[config.mk]
export PLATFORM = asap7
export DESIGN_NAME = dmem_arbiter_flat
export DESIGN_NICKNAME = d
export VERILOG_FILES = /design/src/rtl/dmem_arbiter_pkg.sv /design/src/rtl/dmem_arbiter_if.sv /design/src/rtl/dmem_arbiter_rr_arbiter.sv /design/src/rtl/dmem_arbiter.sv /design/src/flat_wrapper.sv
export SDC_FILE = /design/constraint.sdc
export NUM_CORES = 1
export LEC_CHECK = 0
export BUFFER_PORTS_ARGS = -buffer_cell BUFx2_ASAP7_75t_R
export CORE_MARGIN = 1
export CORE_UTILIZATION = 25
export CORNER = BC
export CTS_CLUSTER_DIAMETER = 40
export CTS_CLUSTER_SIZE = 14
export DETAILED_ROUTE_END_ITERATION = 8
export GPL_ROUTABILITY_DRIVEN = 0
export PLACE_DENSITY = 0.51
export SLEW_MARGIN = 20
export SYNTH_ARGS = -nofsm -noshare
export SYNTH_HDL_FRONTEND = slang
export SYNTH_HIERARCHICAL = 1
export SYNTH_MINIMUM_KEEP_SIZE = 0
export SYNTH_SLANG_ARGS = --single-unit
[constraint.sdc]
# times in ps, capacitances in fF
create_clock -name clk -period 200 [get_ports clk]
set_input_delay 30 -clock clk [delete_from_list [all_inputs] [get_ports clk]]
set_output_delay 30 -clock clk [all_outputs]
set_load 10 [all_outputs]
[src/rtl/dmem_arbiter_pkg.sv]
`default_nettype none
// +-----------------------------------------------------------------------+
// | Package : dmem_arb_pkg                                                |
// | Purpose : Shared state encoding and default geometry for the          |
// |           data-memory arbiter slice.                                  |
// | Contents: state_t (IDLE/ACCESS), default DEPTH/AW/DW/NREQ constants.  |
// | Revision: 1.0 - initial release                                       |
// +-----------------------------------------------------------------------+
package dmem_arb_pkg;

  localparam int c_depth_default = 128;
  localparam int c_aw_default    = 32;
  localparam int c_dw_default    = 32;
  localparam int c_nreq_default  = 2;

  typedef enum logic [0:0] {
    ST_IDLE   = 1'b0,
    ST_ACCESS = 1'b1
  } state_t;

endpackage
`default_nettype wire

[src/rtl/dmem_arbiter_if.sv]
`default_nettype none
// +-----------------------------------------------------------------------+
// | Interface : dmem_arbiter_if                                           |
// | Purpose   : Bundles the requester-side handshake and the memory-side  |
// |             bus of the data-memory arbiter.                           |
// | Modports  : slave  - the arbiter (takes requests, drives memory)      |
// |             master - requesters plus memory (drive requests/mem_dout)|
// | Signals   : req/we_i/adr_i/din_i  per-requester request fields        |
// |             gnt/rvalid/rdata/err  per-requester responses             |
// |             mem_we/mem_adr/mem_din/mem_dout  memory port              |
// | Revision  : 1.0 - initial release                                     |
// +-----------------------------------------------------------------------+
interface dmem_arbiter_if
  import dmem_arb_pkg::*;
#(
  parameter int NREQ = c_nreq_default,
  parameter int AW   = c_aw_default,
  parameter int DW   = c_dw_default
);

  logic [NREQ-1:0]    req;
  logic [NREQ-1:0]    we_i;
  logic [NREQ*AW-1:0] adr_i;
  logic [NREQ*DW-1:0] din_i;
  logic [NREQ-1:0]    gnt;
  logic [NREQ-1:0]    rvalid;
  logic [DW-1:0]      rdata;
  logic               err;
  logic               mem_we;
  logic [AW-1:0]      mem_adr;
  logic [DW-1:0]      mem_din;
  logic [DW-1:0]      mem_dout;

  modport slave (
    input  req, we_i, adr_i, din_i, mem_dout,
    output gnt, rvalid, rdata, err, mem_we, mem_adr, mem_din
  );

  modport master (
    output req, we_i, adr_i, din_i, mem_dout,
    input  gnt, rvalid, rdata, err, mem_we, mem_adr, mem_din
  );

endinterface
`default_nettype wire

[src/rtl/dmem_arbiter_rr_arbiter.sv]
`default_nettype none
// +-----------------------------------------------------------------------+
// | Module  : rr_arbiter                                                  |
// | Purpose : Combinational round-robin pick. Searches req starting at    |
// |           index ptr, wrapping around, and returns a one-hot grant.    |
// | Ports   : req   [NREQ] request vector                                 |
// |           ptr   [PW]   index with highest priority this round         |
// |           grant [NREQ] one-hot winner (all zero when req is zero)     |
// | Revision: 1.0 - initial release                                       |
// +-----------------------------------------------------------------------+
module rr_arbiter
  import dmem_arb_pkg::*;
#(
  parameter int NREQ = c_nreq_default,
  parameter int PW   = (NREQ > 1) ? $clog2(NREQ) : 1
) (
  input  logic [NREQ-1:0] req,
  input  logic [PW-1:0]   ptr,
  output logic [NREQ-1:0] grant
);

  logic w_found;

  // Two passes: first the indices at or above ptr, then the wrapped ones
  // below it. This gives the rotated priority without a barrel shifter.
  always_comb begin
    grant   = '0;
    w_found = 1'b0;
    for (int j = 0; j < NREQ; j++) begin
      if (!w_found && req[j] && (j >= int'(ptr))) begin
        grant[j] = 1'b1;
        w_found  = 1'b1;
      end
    end
    for (int j = 0; j < NREQ; j++) begin
      if (!w_found && req[j] && (j < int'(ptr))) begin
        grant[j] = 1'b1;
        w_found  = 1'b1;
      end
    end
  end

endmodule
`default_nettype wire

[src/rtl/dmem_arbiter.sv]
`default_nettype none
// +-----------------------------------------------------------------------+
// | Module  : dmem_arbiter                                                |
// | Purpose : Round-robin arbiter sharing one data memory between NREQ    |
// |           requesters (index 0 = CPU). Each access takes one IDLE      |
// |           arbitration cycle and one ACCESS cycle.                     |
// | Ports   : clk    clock, rising edge                                   |
// |           rst_n  asynchronous active-low reset                        |
// |           bus    dmem_arbiter_if.slave (requests, responses, memory)  |
// | Revision: 1.0 - initial release                                       |
// +-----------------------------------------------------------------------+
module dmem_arbiter
  import dmem_arb_pkg::*;
#(
  parameter int DEPTH = c_depth_default,
  parameter int AW    = c_aw_default,
  parameter int DW    = c_dw_default,
  parameter int NREQ  = c_nreq_default
) (
  input  logic           clk,
  input  logic           rst_n,
  dmem_arbiter_if.slave  bus
);

  localparam int           PW      = (NREQ > 1) ? $clog2(NREQ) : 1;
  localparam logic [AW:0]  c_depth = (AW+1)'(DEPTH);
  localparam logic [PW-1:0] c_last = PW'(NREQ - 1);

  state_t          r_state;
  state_t          w_state_next;
  logic [PW-1:0]   r_ptr;
  logic [PW-1:0]   r_win;
  logic            r_we;
  logic            r_in_range;

  logic [NREQ-1:0] w_grant;
  logic [PW-1:0]   w_win;
  logic [AW-1:0]   w_adr;
  logic [DW-1:0]   w_din;
  logic            w_we;
  logic            w_in_range;
  logic            w_start;

  rr_arbiter #(
    .NREQ (NREQ),
    .PW   (PW)
  ) u_rr (
    .req   (bus.req),
    .ptr   (r_ptr),
    .grant (w_grant)
  );

  // Steer the winning requester's fields out of the packed request buses.
  always_comb begin
    w_win = '0;
    w_adr = '0;
    w_din = '0;
    w_we  = 1'b0;
    for (int j = 0; j < NREQ; j++) begin
      if (w_grant[j]) begin
        w_win = PW'(j);
        w_adr = bus.adr_i[j*AW +: AW];
        w_din = bus.din_i[j*DW +: DW];
        w_we  = bus.we_i[j];
      end
    end
  end

  assign w_in_range = ({1'b0, w_adr} < c_depth);
  assign w_start    = (r_state == ST_IDLE) && (|bus.req);

  always_comb begin
    w_state_next = r_state;
    case (r_state)
      ST_IDLE:   if (|bus.req) w_state_next = ST_ACCESS;
      ST_ACCESS: w_state_next = ST_IDLE;
      default:   w_state_next = ST_IDLE;
    endcase
  end

  // All response/strobe outputs are flops so nothing on the memory or
  // requester side sees a combinational path from req.
  always_ff @(posedge clk or negedge rst_n) begin
    if (!rst_n) begin
      r_state     <= ST_IDLE;
      r_ptr       <= '0;
      r_win       <= '0;
      r_we        <= 1'b0;
      r_in_range  <= 1'b0;
      bus.gnt     <= '0;
      bus.rvalid  <= '0;
      bus.err     <= 1'b0;
      bus.rdata   <= '0;
      bus.mem_we  <= 1'b0;
      bus.mem_adr <= '0;
      bus.mem_din <= '0;
    end else begin
      r_state    <= w_state_next;
      bus.gnt    <= '0;
      bus.rvalid <= '0;
      bus.err    <= 1'b0;
      bus.mem_we <= 1'b0;

      if (w_start) begin
        r_win       <= w_win;
        r_we        <= w_we;
        r_in_range  <= w_in_range;
        bus.mem_adr <= w_adr;
        bus.mem_din <= w_din;
        bus.gnt     <= w_grant;
        bus.mem_we  <= w_we & w_in_range;
        bus.err     <= ~w_in_range;
      end

      if (r_state == ST_ACCESS) begin
        r_ptr <= (r_win == c_last) ? '0 : r_win + PW'(1);
        if (!r_we) begin
          // gnt still holds the winner's one-hot during ACCESS.
          bus.rvalid <= bus.gnt;
          bus.rdata  <= r_in_range ? bus.mem_dout : '0;
        end
      end
    end
  end

endmodule
`default_nettype wire

[src/flat_wrapper.sv]
// flat-port wrapper written by rule: the top's interface ports become plain ports
module dmem_arbiter_flat import dmem_arb_pkg::*;
#(
  parameter int DEPTH = c_depth_default,
  parameter int AW    = c_aw_default,
  parameter int DW    = c_dw_default,
  parameter int NREQ  = c_nreq_default
)
  (clk, rst_n, bus_req, bus_we_i, bus_adr_i, bus_din_i, bus_mem_dout, bus_gnt, bus_rvalid, bus_rdata, bus_err, bus_mem_we, bus_mem_adr, bus_mem_din);
  dmem_arbiter_if #(.NREQ(NREQ), .AW(AW), .DW(DW)) bus_i ();
  input  logic clk;
  input  logic rst_n;
  input wire logic [$bits(bus_i.req)-1:0] bus_req;
  input wire logic [$bits(bus_i.we_i)-1:0] bus_we_i;
  input wire logic [$bits(bus_i.adr_i)-1:0] bus_adr_i;
  input wire logic [$bits(bus_i.din_i)-1:0] bus_din_i;
  input wire logic [$bits(bus_i.mem_dout)-1:0] bus_mem_dout;
  output wire logic [$bits(bus_i.gnt)-1:0] bus_gnt;
  output wire logic [$bits(bus_i.rvalid)-1:0] bus_rvalid;
  output wire logic [$bits(bus_i.rdata)-1:0] bus_rdata;
  output wire logic [$bits(bus_i.err)-1:0] bus_err;
  output wire logic [$bits(bus_i.mem_we)-1:0] bus_mem_we;
  output wire logic [$bits(bus_i.mem_adr)-1:0] bus_mem_adr;
  output wire logic [$bits(bus_i.mem_din)-1:0] bus_mem_din;
  assign bus_i.req = bus_req;
  assign bus_i.we_i = bus_we_i;
  assign bus_i.adr_i = bus_adr_i;
  assign bus_i.din_i = bus_din_i;
  assign bus_i.mem_dout = bus_mem_dout;
  assign bus_gnt = bus_i.gnt;
  assign bus_rvalid = bus_i.rvalid;
  assign bus_rdata = bus_i.rdata;
  assign bus_err = bus_i.err;
  assign bus_mem_we = bus_i.mem_we;
  assign bus_mem_adr = bus_i.mem_adr;
  assign bus_mem_din = bus_i.mem_din;
  dmem_arbiter #(.DEPTH(DEPTH), .AW(AW), .DW(DW), .NREQ(NREQ)) u_core (.clk(clk), .rst_n(rst_n), .bus(bus_i));
endmodule
Word-level counts from Yosys, hierarchy flattened

Cells that the tools add are included.
W data, S select, Z words.

Reductions and logical operators: 9
Bitwise logic cells: 4
Add/sub/neg operators: 1
$lt $le $gt $ge: 3
Mux-type cells: 20

Operator list:

| operator              | count |
|---|---|
| $mux W32              | 5 |
| $lt A32 B8 Y1 const B | 1 |
| $mux W1               | 11 |
| $mux W2               | 3 |
| $logic_and A1 B1 Y1   | 5 |
| $not A1 Y1            | 3 |
| $logic_not A1 Y1      | 2 |
| $pmux W1 S2           | 1 |
| $reduce_and A2 Y1     | 1 |
| $reduce_or A2 Y1      | 1 |
| $add A1 B1 Y1 const B | 1 |
| $and A1 B1 Y1         | 1 |
| $ge A1 B1 Y1 const A  | 1 |
| $lt A1 B1 Y1 const A  | 1 |

Word-level logic and storage cells: 49
Input bits: 166
Register bits after elaboration: 107
Output and inout port bits: 102

Depth between registers and ports, before layout

Gate-level depths: netlist of the first run.

Word-level depth: 15
Gate-level depth with buffers: 7
Mapped depth without buffers: 7

Cells and area by module

Netlist of the first run, hierarchy kept.

Modules (own cells, without submodules):

| module       | times used | sequential area each (µm²) | area each (µm²) | cells an instance |
|---|---|---|---|---|
| dmem_arbiter | 1          | 40.562                     | 74.387          | 493 |
| rr_arbiter   | 1          | 0.000                      | 0.277           | 3 |

Worst setup path before layout of the first run

OpenSTA, ideal clock, no wires.

Kind: register to register
Start point: reg u_core.r_ptr
End point: reg, netlist name u_core/bus.mem_we
Clock period less this slack: 185.1 ps
Path slack: 14.9 ps
Path buffers: 0
Required time: 185.2 ps
Setup time: 14.8 ps
Arrival: 170.3 ps
Cell stages (with the launch flop): 8
Cells stage by stage: DFFASRHQNx1 > INVx1 > OA21x2 > INVx3 > OR5x1 > AOI211x1 > AND4x1 > AND3x2

Elaborated cells between the ends (all ways): 19
Classes of those cells: order compare: 3; mux: 9; bitwise: 1; reduce/logical: 6

RTL lines:

| element                     | RTL line                      | source |
|---|---|---|
| start, declared             | dmem_arbiter.sv:31            | `logic [PW-1:0] r_ptr;` |
| start signal, assigned      | dmem_arbiter.sv:116           | `r_ptr <= (r_win == c_last) ? '0 : r_win + PW'(1);` |
| $ge A1 B1 Y1 (*)            | dmem_arbiter_rr_arbiter.sv:30 | `if (!w_found && req[j] && (j >= int'(ptr))) begin` |
| $logic_and A1 B1 Y1 (*)     | dmem_arbiter_rr_arbiter.sv:30 |  |
| $mux W1 (*)                 | dmem_arbiter_rr_arbiter.sv:30 |  |
| $logic_not A1 Y1 (*)        | dmem_arbiter_rr_arbiter.sv:30 |  |
| $logic_and A1 B1 Y1 (*)     | dmem_arbiter_rr_arbiter.sv:30 |  |
| $mux W1 (*)                 | dmem_arbiter_rr_arbiter.sv:30 |  |
| named net u_core.w_grant[1] | dmem_arbiter.sv:36            | `logic [NREQ-1:0] w_grant;` |
| $mux W32                    | dmem_arbiter.sv:60            | `if (w_grant[j]) begin` |
| $lt A32 B8 Y1               | dmem_arbiter.sv:69            | `assign w_in_range = ({1'b0, w_adr} < c_depth);` |
| $and A1 B1 Y1 (*)           | dmem_arbiter.sv:111           | `bus.mem_we <= w_we & w_in_range;` |
| $mux W1 (*)                 | dmem_arbiter.sv:104           | `if (w_start) begin` |

Mark *: on every way through the listed nets, which the timed path passes. The rest lies on a longest branch.
A chain may end at the register's enable or synchronous reset.

Worst setup path in the final report of the first run

Start point: reg u_core.r_ptr
End point: reg, netlist name u_core/bus.mem_we

Elaborated cells between the ends (all ways): 19
Classes of those cells: order compare: 3; mux: 9; bitwise: 1; reduce/logical: 6

RTL lines:

| element                     | RTL line |
|---|---|
| $ge A1 B1 Y1 (*)            | dmem_arbiter_rr_arbiter.sv:30 |
| $logic_and A1 B1 Y1 (*)     | dmem_arbiter_rr_arbiter.sv:30 |
| $mux W1 (*)                 | dmem_arbiter_rr_arbiter.sv:30 |
| $logic_not A1 Y1 (*)        | dmem_arbiter_rr_arbiter.sv:30 |
| $logic_and A1 B1 Y1 (*)     | dmem_arbiter_rr_arbiter.sv:30 |
| $mux W1 (*)                 | dmem_arbiter_rr_arbiter.sv:30 |
| named net u_core.w_grant[1] | dmem_arbiter.sv:36 |
| $mux W32                    | dmem_arbiter.sv:60 |
| $lt A32 B8 Y1               | dmem_arbiter.sv:69 |
| $and A1 B1 Y1 (*)           | dmem_arbiter.sv:111 |
| $mux W1 (*)                 | dmem_arbiter.sv:104 |

Marked as above.

==> flow_summary.yaml, run 1 <==
placed_design:
  placed_cells: 978
  detailed_place_hpwl_um: 1750
  post_dp_cell_area_um2: 102
  port_buffers: 267
power:
  p_seq_share_pct: 33.1
  ir_worst_vdd_uv: 5320
  powerDensity_nw_per_um2: 22300
  p_int_uw: 1340
  p_sw_uw: 1140
  p_leak_uw: 0.0489
  power.share.clock_pct: 18.8
  combPwrFrac_pct: 48.1
  p_sw_share_pct: 45.9
setup_path:
  worstPathArrival_ps: 240
  critPathMaxFanout: 5
  rr_startpoint: "u_core/r_ptr"
  endpoint_kind: "flop"
  cpMostUsedCell: "OA21x2"
  setup.worst_path.start: "u_core/r_ptr"
  r2r_cells: 8
  cpPeakStageDelay_ps: 46
  rrSetupSlack_ps: -2
  critPathSlowestCell: "DFFASRHQNx1"
  endpoint: "u_core/bus.mem_we"
  critPathKind: "flop to flop"
  crit_chain: "INVx2, OA21x2, BUFx3, OA21x2, AO21x1, AOI221x1, AND4x2, AND3x2"
  critPathRequiredTime_ps: 238
  r2r_end: "u_core/bus.mem_we"
  cp-start-kind: "flop"
final_layout:
  num_antenna_cells: 0
  stdcell_area_um2: 111
  drive_above_1_share_pct: 49.6
  nets: 1120
  syn_to_final_growth_pct: 48.8
  layout_common_cells: "BUFx2, DFFASRHQNx1, TIEHIx1"
  instances_no_fill: 1085
  mostFrequentLayoutCell: "BUFx2"
synth:
  ys_types: 25
  synth.top_cell.area_share_pct: 54.3
  synth_cells: 496
  synth_top_cell_by_area: "DFFASRHQNx1"
  synth-seq-cells: 107
  ys_seq_area_share_pct: 54.3
  syn-cell-area_um2: 74.7
  synth.top_cells.by_area: "DFFASRHQNx1, AO221x1, OA21x2, INVx1, AO21x1"
  postSynthAreaPerCell_um2: 0.151
  ys_warn_count: 34
die:
  die_x_um: 19.3
  rows: 63
  initial_utilization_pct: 25.5
  dieArea_um2: 372
  io_pins: 268
  core_area_um2: 293
  die_h_um: 19.3
sta:
  fin_crit_sh_pct: 101
  slew_headroom_pct: 77.6
  fmax_mhz: 4950
  setup_viol_count_final: 3
  worst_slack_ps: -1.84
  final_max_slew_viol_count: 0
  worst_pin_slew_ps: 71.7
  hold_viol: 0
  rsz0062_at_grt: "yes"
  period_needed_ps: 202
  fin_skew_ps: 4.07
route:
  first_iter_violations: 270
  wl_per_cell_um: 2.17
  vias_per_cell: 6.32
  dr.pass1.iters: 4
  ant_nets: 0
  route.detailed.drc: 0
  vias: 6855
  wl_um: 2360
outcome:
  status: "finished, violations left"
  failed_checks: "setup timing"
clocking:
  cts_num_sinks: 107
  cts_max_path_buffers: 2
  cts_buffers: 9
  htree_levels: 3
  tritoncts: "done"
  cts-root-buf: "BUFx4"
  clk_latency_ps: 52
  clk_pin_slew_ps: 26
global_routing:
  grt_max_degree: 42
  grt_use_total_pct: 7.42
  grt_pass1_vias: 6157
  grt_pass1_wl_um: 3430
  grt_overflow: 0
worst_hold_path:
  hold_class: "input port to flop"
flow_run:
  cap_viol_max_count: 0
[flip-flops by register name, summed over array words and instances (netlist names)]
register / cells
u_core/bus.mem_adr: 32
u_core/bus.gnt: 2
u_core/r_win: 1
u_core/bus.err: 1
u_core/bus.rvalid: 2
u_core/bus.rdata: 32
u_core/r_state: 1
u_core/r_we: 1
u_core/bus.mem_din: 32
u_core/r_in_range: 1
u_core/bus.mem_we: 1
u_core/r_ptr: 1
[per-layer routing]
metal  vias to the layer above  GRT usage [%]  wire length, um
M1                        2529              -                -
M4                         126           3.61              292
M3                         501           12.3              961
M6                           0              0                0
M7                           -              0                0
M5                           0           2.36              109
M2                        3699           18.6              994
[cell usage after synthesis, drive strengths merged]
master	n
AND2	6
AOI22	2
OR4	5
OA21	68
OAI21	1
TIEHI	1
INV	109
AO21	44
OR5	5
OA211	1
AOI211	1
AND4	1
AOI21	1
AO22	1
NOR2	2
AO221	62
DFFASRHQN	107
BUF	38
AOI221	1
NAND2	3
AND3	37
[stage by stage]
stage / hold WS (ps) / power, uW / setup TNS [ps] / setup slack, ps / utilization, %
after floorplan: 13.1 / 1700 / 0 / 14.9 / -
after global placement: 35.7 / 2000 / 0 / 1.87 / 34.8
after detailed placement: 35.6 / 2000 / -0.604 / -0.604 / 34.8
after CTS: 0.0218 / 2490 / 0 / 0.691 / 37.1
after global routing: 0.0799 / 2570 / -32.9 / -7.21 / 37.9
final: 2.47 / 2480 / -2.65 / -1.84 / 37.9
[how the worst min path moves through the flow]
stage          cells after the start          start  slack, ps                      to
6_report                           3   bus_din_i[5]          2   u_core/bus.mem_din[5]
5_1_grt                            3  bus_din_i[42]       0.08  u_core/bus.mem_din[10]
4_1_cts                            3   bus_din_i[1]       0.02   u_core/bus.mem_din[1]
3_5_place_dp                       1          rst_n         36     u_core/bus.rdata[7]
3_3_place_gp                       1          rst_n         36     u_core/bus.rdata[7]
2_1_floorplan                      0          rst_n         13          u_core/bus.err
[area by class of cell]
class                   count  area (um^2)
well taps                 126         3.67
flip-flops and latches    107         40.6
clock buffers               9        0.919
clock inverters             7         1.44
repair buffers            378         28.5
fillers                  1541          182
repair inverters            1       0.0583
multi-input cells         241         26.5
inverters                 109         4.84
tie cells                 107         4.68
[worst max-delay path: cells and delay by family (launching register included)]
family,cells,cell delay [ps]
AOI/OAI and AO/OA,4,64
buffers and inverters,2,27
DFF,1,46
and+or+nand+nor,2,50
[repair_timing]
item	in CTS	in global routing
gates resized for setup	1	6
setup endpoints to repair	1	47
pin swaps	3	29
hold endpoints to repair	68	26
setup buffers	1	1
hold buffers	60	28
gates cloned	0	1
[kinds of logic (layout without fill, tap and decap cells)]
| group | count (synthesis) | count (layout) | synth area share (%) |
|---|---|---|---|
| buffers and inverters | 147 | 504 | 10.3 |
| and+or+nand+nor | 59 | 59 | 7.24 |
| AOI/OAI and AO/OA | 182 | 182 | 28.1 |
| DFF | 107 | 107 | 54.3 |
| other | 1 | 107 | 0.0586 |
[power by group through the flow]
stage / registers, uW / clock network [uW] / logic [uW]
after floorplan: 836 / 0 / 859
after global placement: 840 / 0 / 1160
after detailed placement: 840 / 0 / 1160
after CTS: 822 / 484 / 1180
after global routing: 827 / 503 / 1240
final: 822 / 466 / 1190
No activity file was read; power rests on OpenSTA's default activity.
==> run 2, diff against run 1 <==
--- a/config.mk
+++ b/config.mk
@@ -5,15 +5,15 @@
 export SDC_FILE = /design/constraint.sdc
 export NUM_CORES = 1
 export LEC_CHECK = 0
-export BUFFER_PORTS_ARGS = -buffer_cell BUFx2_ASAP7_75t_R
 export CORE_MARGIN = 1
 export CORE_UTILIZATION = 25
 export CORNER = BC
 export CTS_CLUSTER_DIAMETER = 40
 export CTS_CLUSTER_SIZE = 14
 export DETAILED_ROUTE_END_ITERATION = 8
+export DONT_BUFFER_PORTS = 1
 export GPL_ROUTABILITY_DRIVEN = 0
-export PLACE_DENSITY = 0.51
+export PLACE_DENSITY = 0.43
 export SLEW_MARGIN = 20
 export SYNTH_ARGS = -nofsm -noshare
 export SYNTH_HDL_FRONTEND = slang
==> run 2 against run 1 <==
  * The flow still finishes with violations (setup timing)
  * First-iteration DRC count decreased by 24%
  * Clock-buffer cell count increased by 2
  * Sequential power about the same
  * Non-clock buffer count decreased by 110
  * Critical path depth decreased by 1
  * Setup slack got worse by 2.1 ps
  * Final area decreased by 7.4%
  * Clock skew decreased by 0.60 ps
  * Critical path type unchanged
==> flow_summary.yaml, run 2 (same netlist as run 1, synthesis figures left out) <==
outcome:
  status: "finished, violations left"
  failed_checks: "setup timing"
die:
  core_area_um2: 293
  die_h_um: 19.3
  initial_utilization_pct: 25.5
  rows: 63
  dieArea_um2: 372
  die_x_um: 19.3
  io_pins: 268
power:
  powerDensity_nw_per_um2: 22700
  ir_worst_vdd_uv: 5920
  p_int_uw: 1260
  p_sw_uw: 1070
  p_leak_uw: 0.0446
  p_sw_share_pct: 45.8
  total_power_uw: 2330
  power.share.clock_pct: 19.3
  p_seq_share_pct: 35.2
  combPwrFrac_pct: 45.5
global_routing:
  grt_max_degree: 108
  grt_overflow: 0
  grt_use_total_pct: 7.10
  grt_pass1_wl_um: 3240
  grt_pass1_vias: 5708
sta:
  period_needed_ps: 204
  fin_crit_sh_pct: 102
  worst_slack_ps: -3.92
  tns_ps: -9.47
  final_max_slew_viol_count: 0
  fin_skew_ps: 3.48
  slew_headroom_pct: 38.4
  timing.hold.ws_ps: 4.28
  rsz0062_at_grt: "yes"
  fmax_mhz: 4900
  worst_pin_slew_ps: 197
  setup_viol_count_final: 8
  hold_viol: 0
route:
  vias: 6694
  route.detailed.drc: 0
  first_iter_violations: 206
  wl_um: 2350
  vias_per_cell: 6.87
  wl_per_cell_um: 2.41
  ant_nets: 0
  dr.pass1.iters: 5
setup_path:
  crit_chain: "INVx2, OA21x2, INVx3, OR5x1, AOI22x1, AND4x2, AND3x2"
  crit_buf_inv: 2
  cp-start-kind: "flop"
  critPathTopFamily: "simple AND/OR/NAND/NOR gates"
  endpoint_kind: "flop"
  critPathRequiredTime_ps: 241
  critPathSlowestCell: "DFFASRHQNx1"
  worstPathArrival_ps: 245
  cpPeakStageDelay_ps: 46
  critPathKind: "flop to flop"
  critPathMaxFanout: 7
final_layout:
  drive_above_1_share_pct: 43.1
  nets: 1010
  top_regs: "u_core/bus.mem_adr (32), u_core/bus.mem_din (32), u_core/bus.rdata (32)"
  syn_to_final_growth_pct: 37.8
  stdcell_area_um2: 103
  num_antenna_cells: 0
  mostFrequentLayoutCell: "BUFx2"
  layout_common_cells: "BUFx2, DFFASRHQNx1, TIEHIx1"
placed_design:
  port_buffers: 0
  detailed_place_hpwl_um: 1590
  post_dp_cell_area_um2: 81.9
  dp_slack_ps: -4.40
worst_hold_path:
  hold_class: "input port to flop"
clocking:
  cts_max_path_buffers: 2
  clk_latency_ps: 50
  cts-root-buf: "BUFx4"
  tritoncts: "done"
  clk_pin_slew_ps: 24
  cts_buffers: 9
  cts_num_sinks: 107
  htree_levels: 3
flow_run:
  cap_viol_max_count: 0
run 2: timing repair:
action | CTS | global route
hold buffers | 146 | 103
cloned | 2 | 0
endpoints found under the setup margin | 17 | 37
pin swaps | 5 | 23
setup buffers | 3 | 2
endpoints found under the hold margin | 206 | 71
run 2: metrics by stage:
stage / cells / utilization [%]
floorplan: 602 / -
global placement: 704 / 28.0
detailed placement: 704 / 28.0
CTS: 871 / 32.5
global route: 975 / 35.1
finish: 975 / 35.1
run 2: worst register-to-register path: cells and delay by family (launching register included):
| family | cells | stage delay (ps) |
|---|---|---|
| AO/OA/AOI/OAI | 2 | 43 |
| buffers and inverters | 2 | 22 |
| AND/OR/NAND/NOR | 3 | 84 |
| flip-flops | 1 | 46 |
run 2: power groups by stage:
stage,registers (uW),logic (uW),clock network [uW]
2_1_floorplan,836,859,0
3_3_place_gp,842,926,0
3_5_place_dp,841,928,0
4_1_cts,822,1020,472
5_1_grt,828,1100,490
6_report,822,1060,449
run 2: metal layers:
metal,track usage (%),routed length (um)
M2,15.2,837
M5,2.64,147
M6,0,0
M3,12.4,980
M4,5.15,381
M7,0,0
run 2: path summary, 6_finish.rpt:
check	from	end	slack [ps]	cells after the start
max	u_core/r_ptr	u_core/bus.mem_we	-4	7
min	bus_adr_i[14]	u_core/bus.mem_adr[14]	4	3
max reg2reg	u_core/r_ptr	u_core/bus.mem_we	-4	7
min reg2reg	u_core/r_win	u_core/r_ptr	44	1
max in group asynchronous	rst_n	u_core/bus.mem_adr[12]	131	3
min in group asynchronous	rst_n	u_core/bus.rdata[3]	5	3
run 2: cell type report:
cell class | count | area, um^2
sequential | 107 | 40.6
timing repair buffer | 268 | 21.0
clock inverter | 5 | 0.437
timing repair inverter | 1 | 0.0729
tie | 107 | 4.68
fill | 1342 | 190
clock buffer | 11 | 1.22
multi-input combinational | 241 | 26.5
tap | 126 | 3.67
inverter | 109 | 4.84
==> run 3, diff against run 2 <==
--- a/config.mk
+++ b/config.mk
@@ -8,6 +8,7 @@
 export CORE_MARGIN = 1
 export CORE_UTILIZATION = 25
 export CORNER = BC
+export CTS_BUF_LIST = BUFx2_ASAP7_75t_R BUFx4_ASAP7_75t_R BUFx8_ASAP7_75t_R
 export CTS_CLUSTER_DIAMETER = 40
 export CTS_CLUSTER_SIZE = 14
 export DETAILED_ROUTE_END_ITERATION = 8
==> run 3 against run 2 <==
  * The flow still finishes with violations (setup timing)
  * Via count down 0.45%
  * Die area unchanged
  * Global-route usage unchanged
  * Flip-flop and latch count unchanged
  * Final area down 0.17%
  * Routed wire length down 0.21%
  * Non-clock buffer count unchanged
  * Clock power down 6.9%
  * Setup slack worse by 0.23 ps
  * Register-to-register slack about the same
  * Sequential power about the same
==> flow_summary.yaml, run 3 (same netlist as run 1, synthesis figures left out) <==
outcome:
  status: "finished, violations left"
  failed_checks: "setup timing"
setup_path:
  critPathSlowestCell: "DFFASRHQNx1"
  cpPeakStageDelay_ps: 46
  critPathMaxFanout: 7
  worstPathArrival_ps: 245
  crit_chain: "INVx2, OA21x2, INVx3, OR5x1, AOI22x1, AND4x2, AND3x2"
  critPathRequiredTime_ps: 241
  endpoint_kind: "flop"
  critPathKind: "flop to flop"
  cp-start-kind: "flop"
route:
  wl_um: 2340
  dr.pass1.iters: 5
  ant_nets: 0
  first_iter_violations: 224
  wl_per_cell_um: 2.40
  vias_per_cell: 6.83
  vias: 6664
  route.detailed.drc: 0
final_layout:
  drive_above_1_share_pct: 43.1
  top_regs: "u_core/bus.mem_adr (32), u_core/bus.mem_din (32), u_core/bus.rdata (32)"
  layout_common_cells: "BUFx2, DFFASRHQNx1, TIEHIx1"
  nets: 1010
  syn_to_final_growth_pct: 37.6
  stdcell_area_um2: 103
  mostFrequentLayoutCell: "BUFx2"
  num_antenna_cells: 0
sta:
  slew_headroom_pct: 43.4
  fmax_mhz: 4900
  setup_viol_count_final: 15
  final_max_slew_viol_count: 0
  worst_slack_ps: -4.15
  period_needed_ps: 204
  rsz0062_at_grt: "yes"
  worst_pin_slew_ps: 181
  fin_crit_sh_pct: 102
  hold_viol: 0
  fin_skew_ps: 3.70
global_routing:
  grt_use_total_pct: 7.10
  grt_pass1_wl_um: 3240
  grt_overflow: 0
  grt_max_degree: 108
  grt_pass1_vias: 5708
clocking:
  htree_levels: 3
  cts-root-buf: "BUFx4"
  clk_pin_slew_ps: 24
  cts_buffers: 9
  tritoncts: "done"
  cts_num_sinks: 107
  clk_latency_ps: 51
  cts_max_path_buffers: 2
placed_design:
  dp_slack_ps: -4.40
  port_buffers: 0
  post_dp_cell_area_um2: 81.9
  detailed_place_hpwl_um: 1590
die:
  core_area_um2: 293
  dieArea_um2: 372
  die_x_um: 19.3
  io_pins: 268
  initial_utilization_pct: 25.5
  rows: 63
  die_h_um: 19.3
power:
  powerDensity_nw_per_um2: 22400
  ir_worst_vdd_uv: 5710
  p_leak_uw: 0.0444
flow_run:
  cap_viol_max_count: 0
worst_hold_path:
  hold_class: "input port to flop"
## run 3: cell types whose count changed in the layout (fill, tap and decap cells not counted)
cell    delta
INVx2      +1
BUFx12     -1
## run 3: path summary, 6_finish.rpt
check / startpoint / endpoint / slack, ps / cells past startpoint
setup / recovery: u_core/r_ptr / u_core/bus.mem_we / -4 / 7
hold / removal: bus_adr_i[14] / u_core/bus.mem_adr[14] / 4 / 3
setup reg to reg: u_core/r_ptr / u_core/bus.mem_we / -4 / 7
hold reg to reg: u_core/r_win / u_core/r_ptr / 43 / 1
max in group asynchronous: rst_n / u_core/bus.mem_adr[12] / 134 / 3
min in group asynchronous: rst_n / u_core/bus.rdata[26] / 7 / 3
## run 3: per-layer routing
metal  wire length (um)  up-vias  global-route usage [%]  share of wire, %
M4                  383      161                    5.15                16
M1                    -     2309                       -                 -
M2                  824     3521                    15.2                35
M7                    0        -                       0                 0
M3                  979      670                    12.4                42
M5                  148        3                    2.64               6.3
M6                    5        0                       0              0.21
## run 3: cell type report
cell class	instances	area, um^2
timing repair inverter	1	0.0729
multi-input combinational	241	26.5
clock inverter	6	0.496
sequential	107	40.6
inverter	109	4.84
tap	126	3.67
fill	1344	190
clock buffer	10	0.991
tie	107	4.68
timing repair buffer	268	21.0
## run 3: per-stage QoR
stage | hold WS [ps] | util (%) | instances | TNS, ps | total power [uW]
finish | 3.72 | 35.1 | 975 | -15.9 | 2300
global route | 0.0399 | 35.1 | 975 | -60.4 | 2380
CTS | -10.1 | 32.4 | 871 | -3.19 | 2280
detailed placement | 21.0 | 28.0 | 704 | -4.40 | 1770
global placement | 21.0 | 28.0 | 704 | -2.60 | 1770
floorplan | 13.1 | - | 602 | 0 | 1700
## run 3: critical path: cells and delay by family, from the launching register on
kind	cells	cell delay [ps]
simple gates	3	83
buf+inv	2	20
flops	1	46
compound gates	2	42
## run 3: what timing repair did
action                     4_1_cts  5_1_grt
hold endpoints to repair       206       71
gates cloned                     2        0
hold buffers                   146      103
setup buffers                    3        2
setup endpoints to repair       17       37
pin swaps                        5       23
## run 3: report_power, final
part	switching, uW	internal (uW)	leakage [uW]
registers	41.5	780	0.0120
logic	744	319	0.0313
clock network	285	133	0.00109
total	1070	1230	0.0444
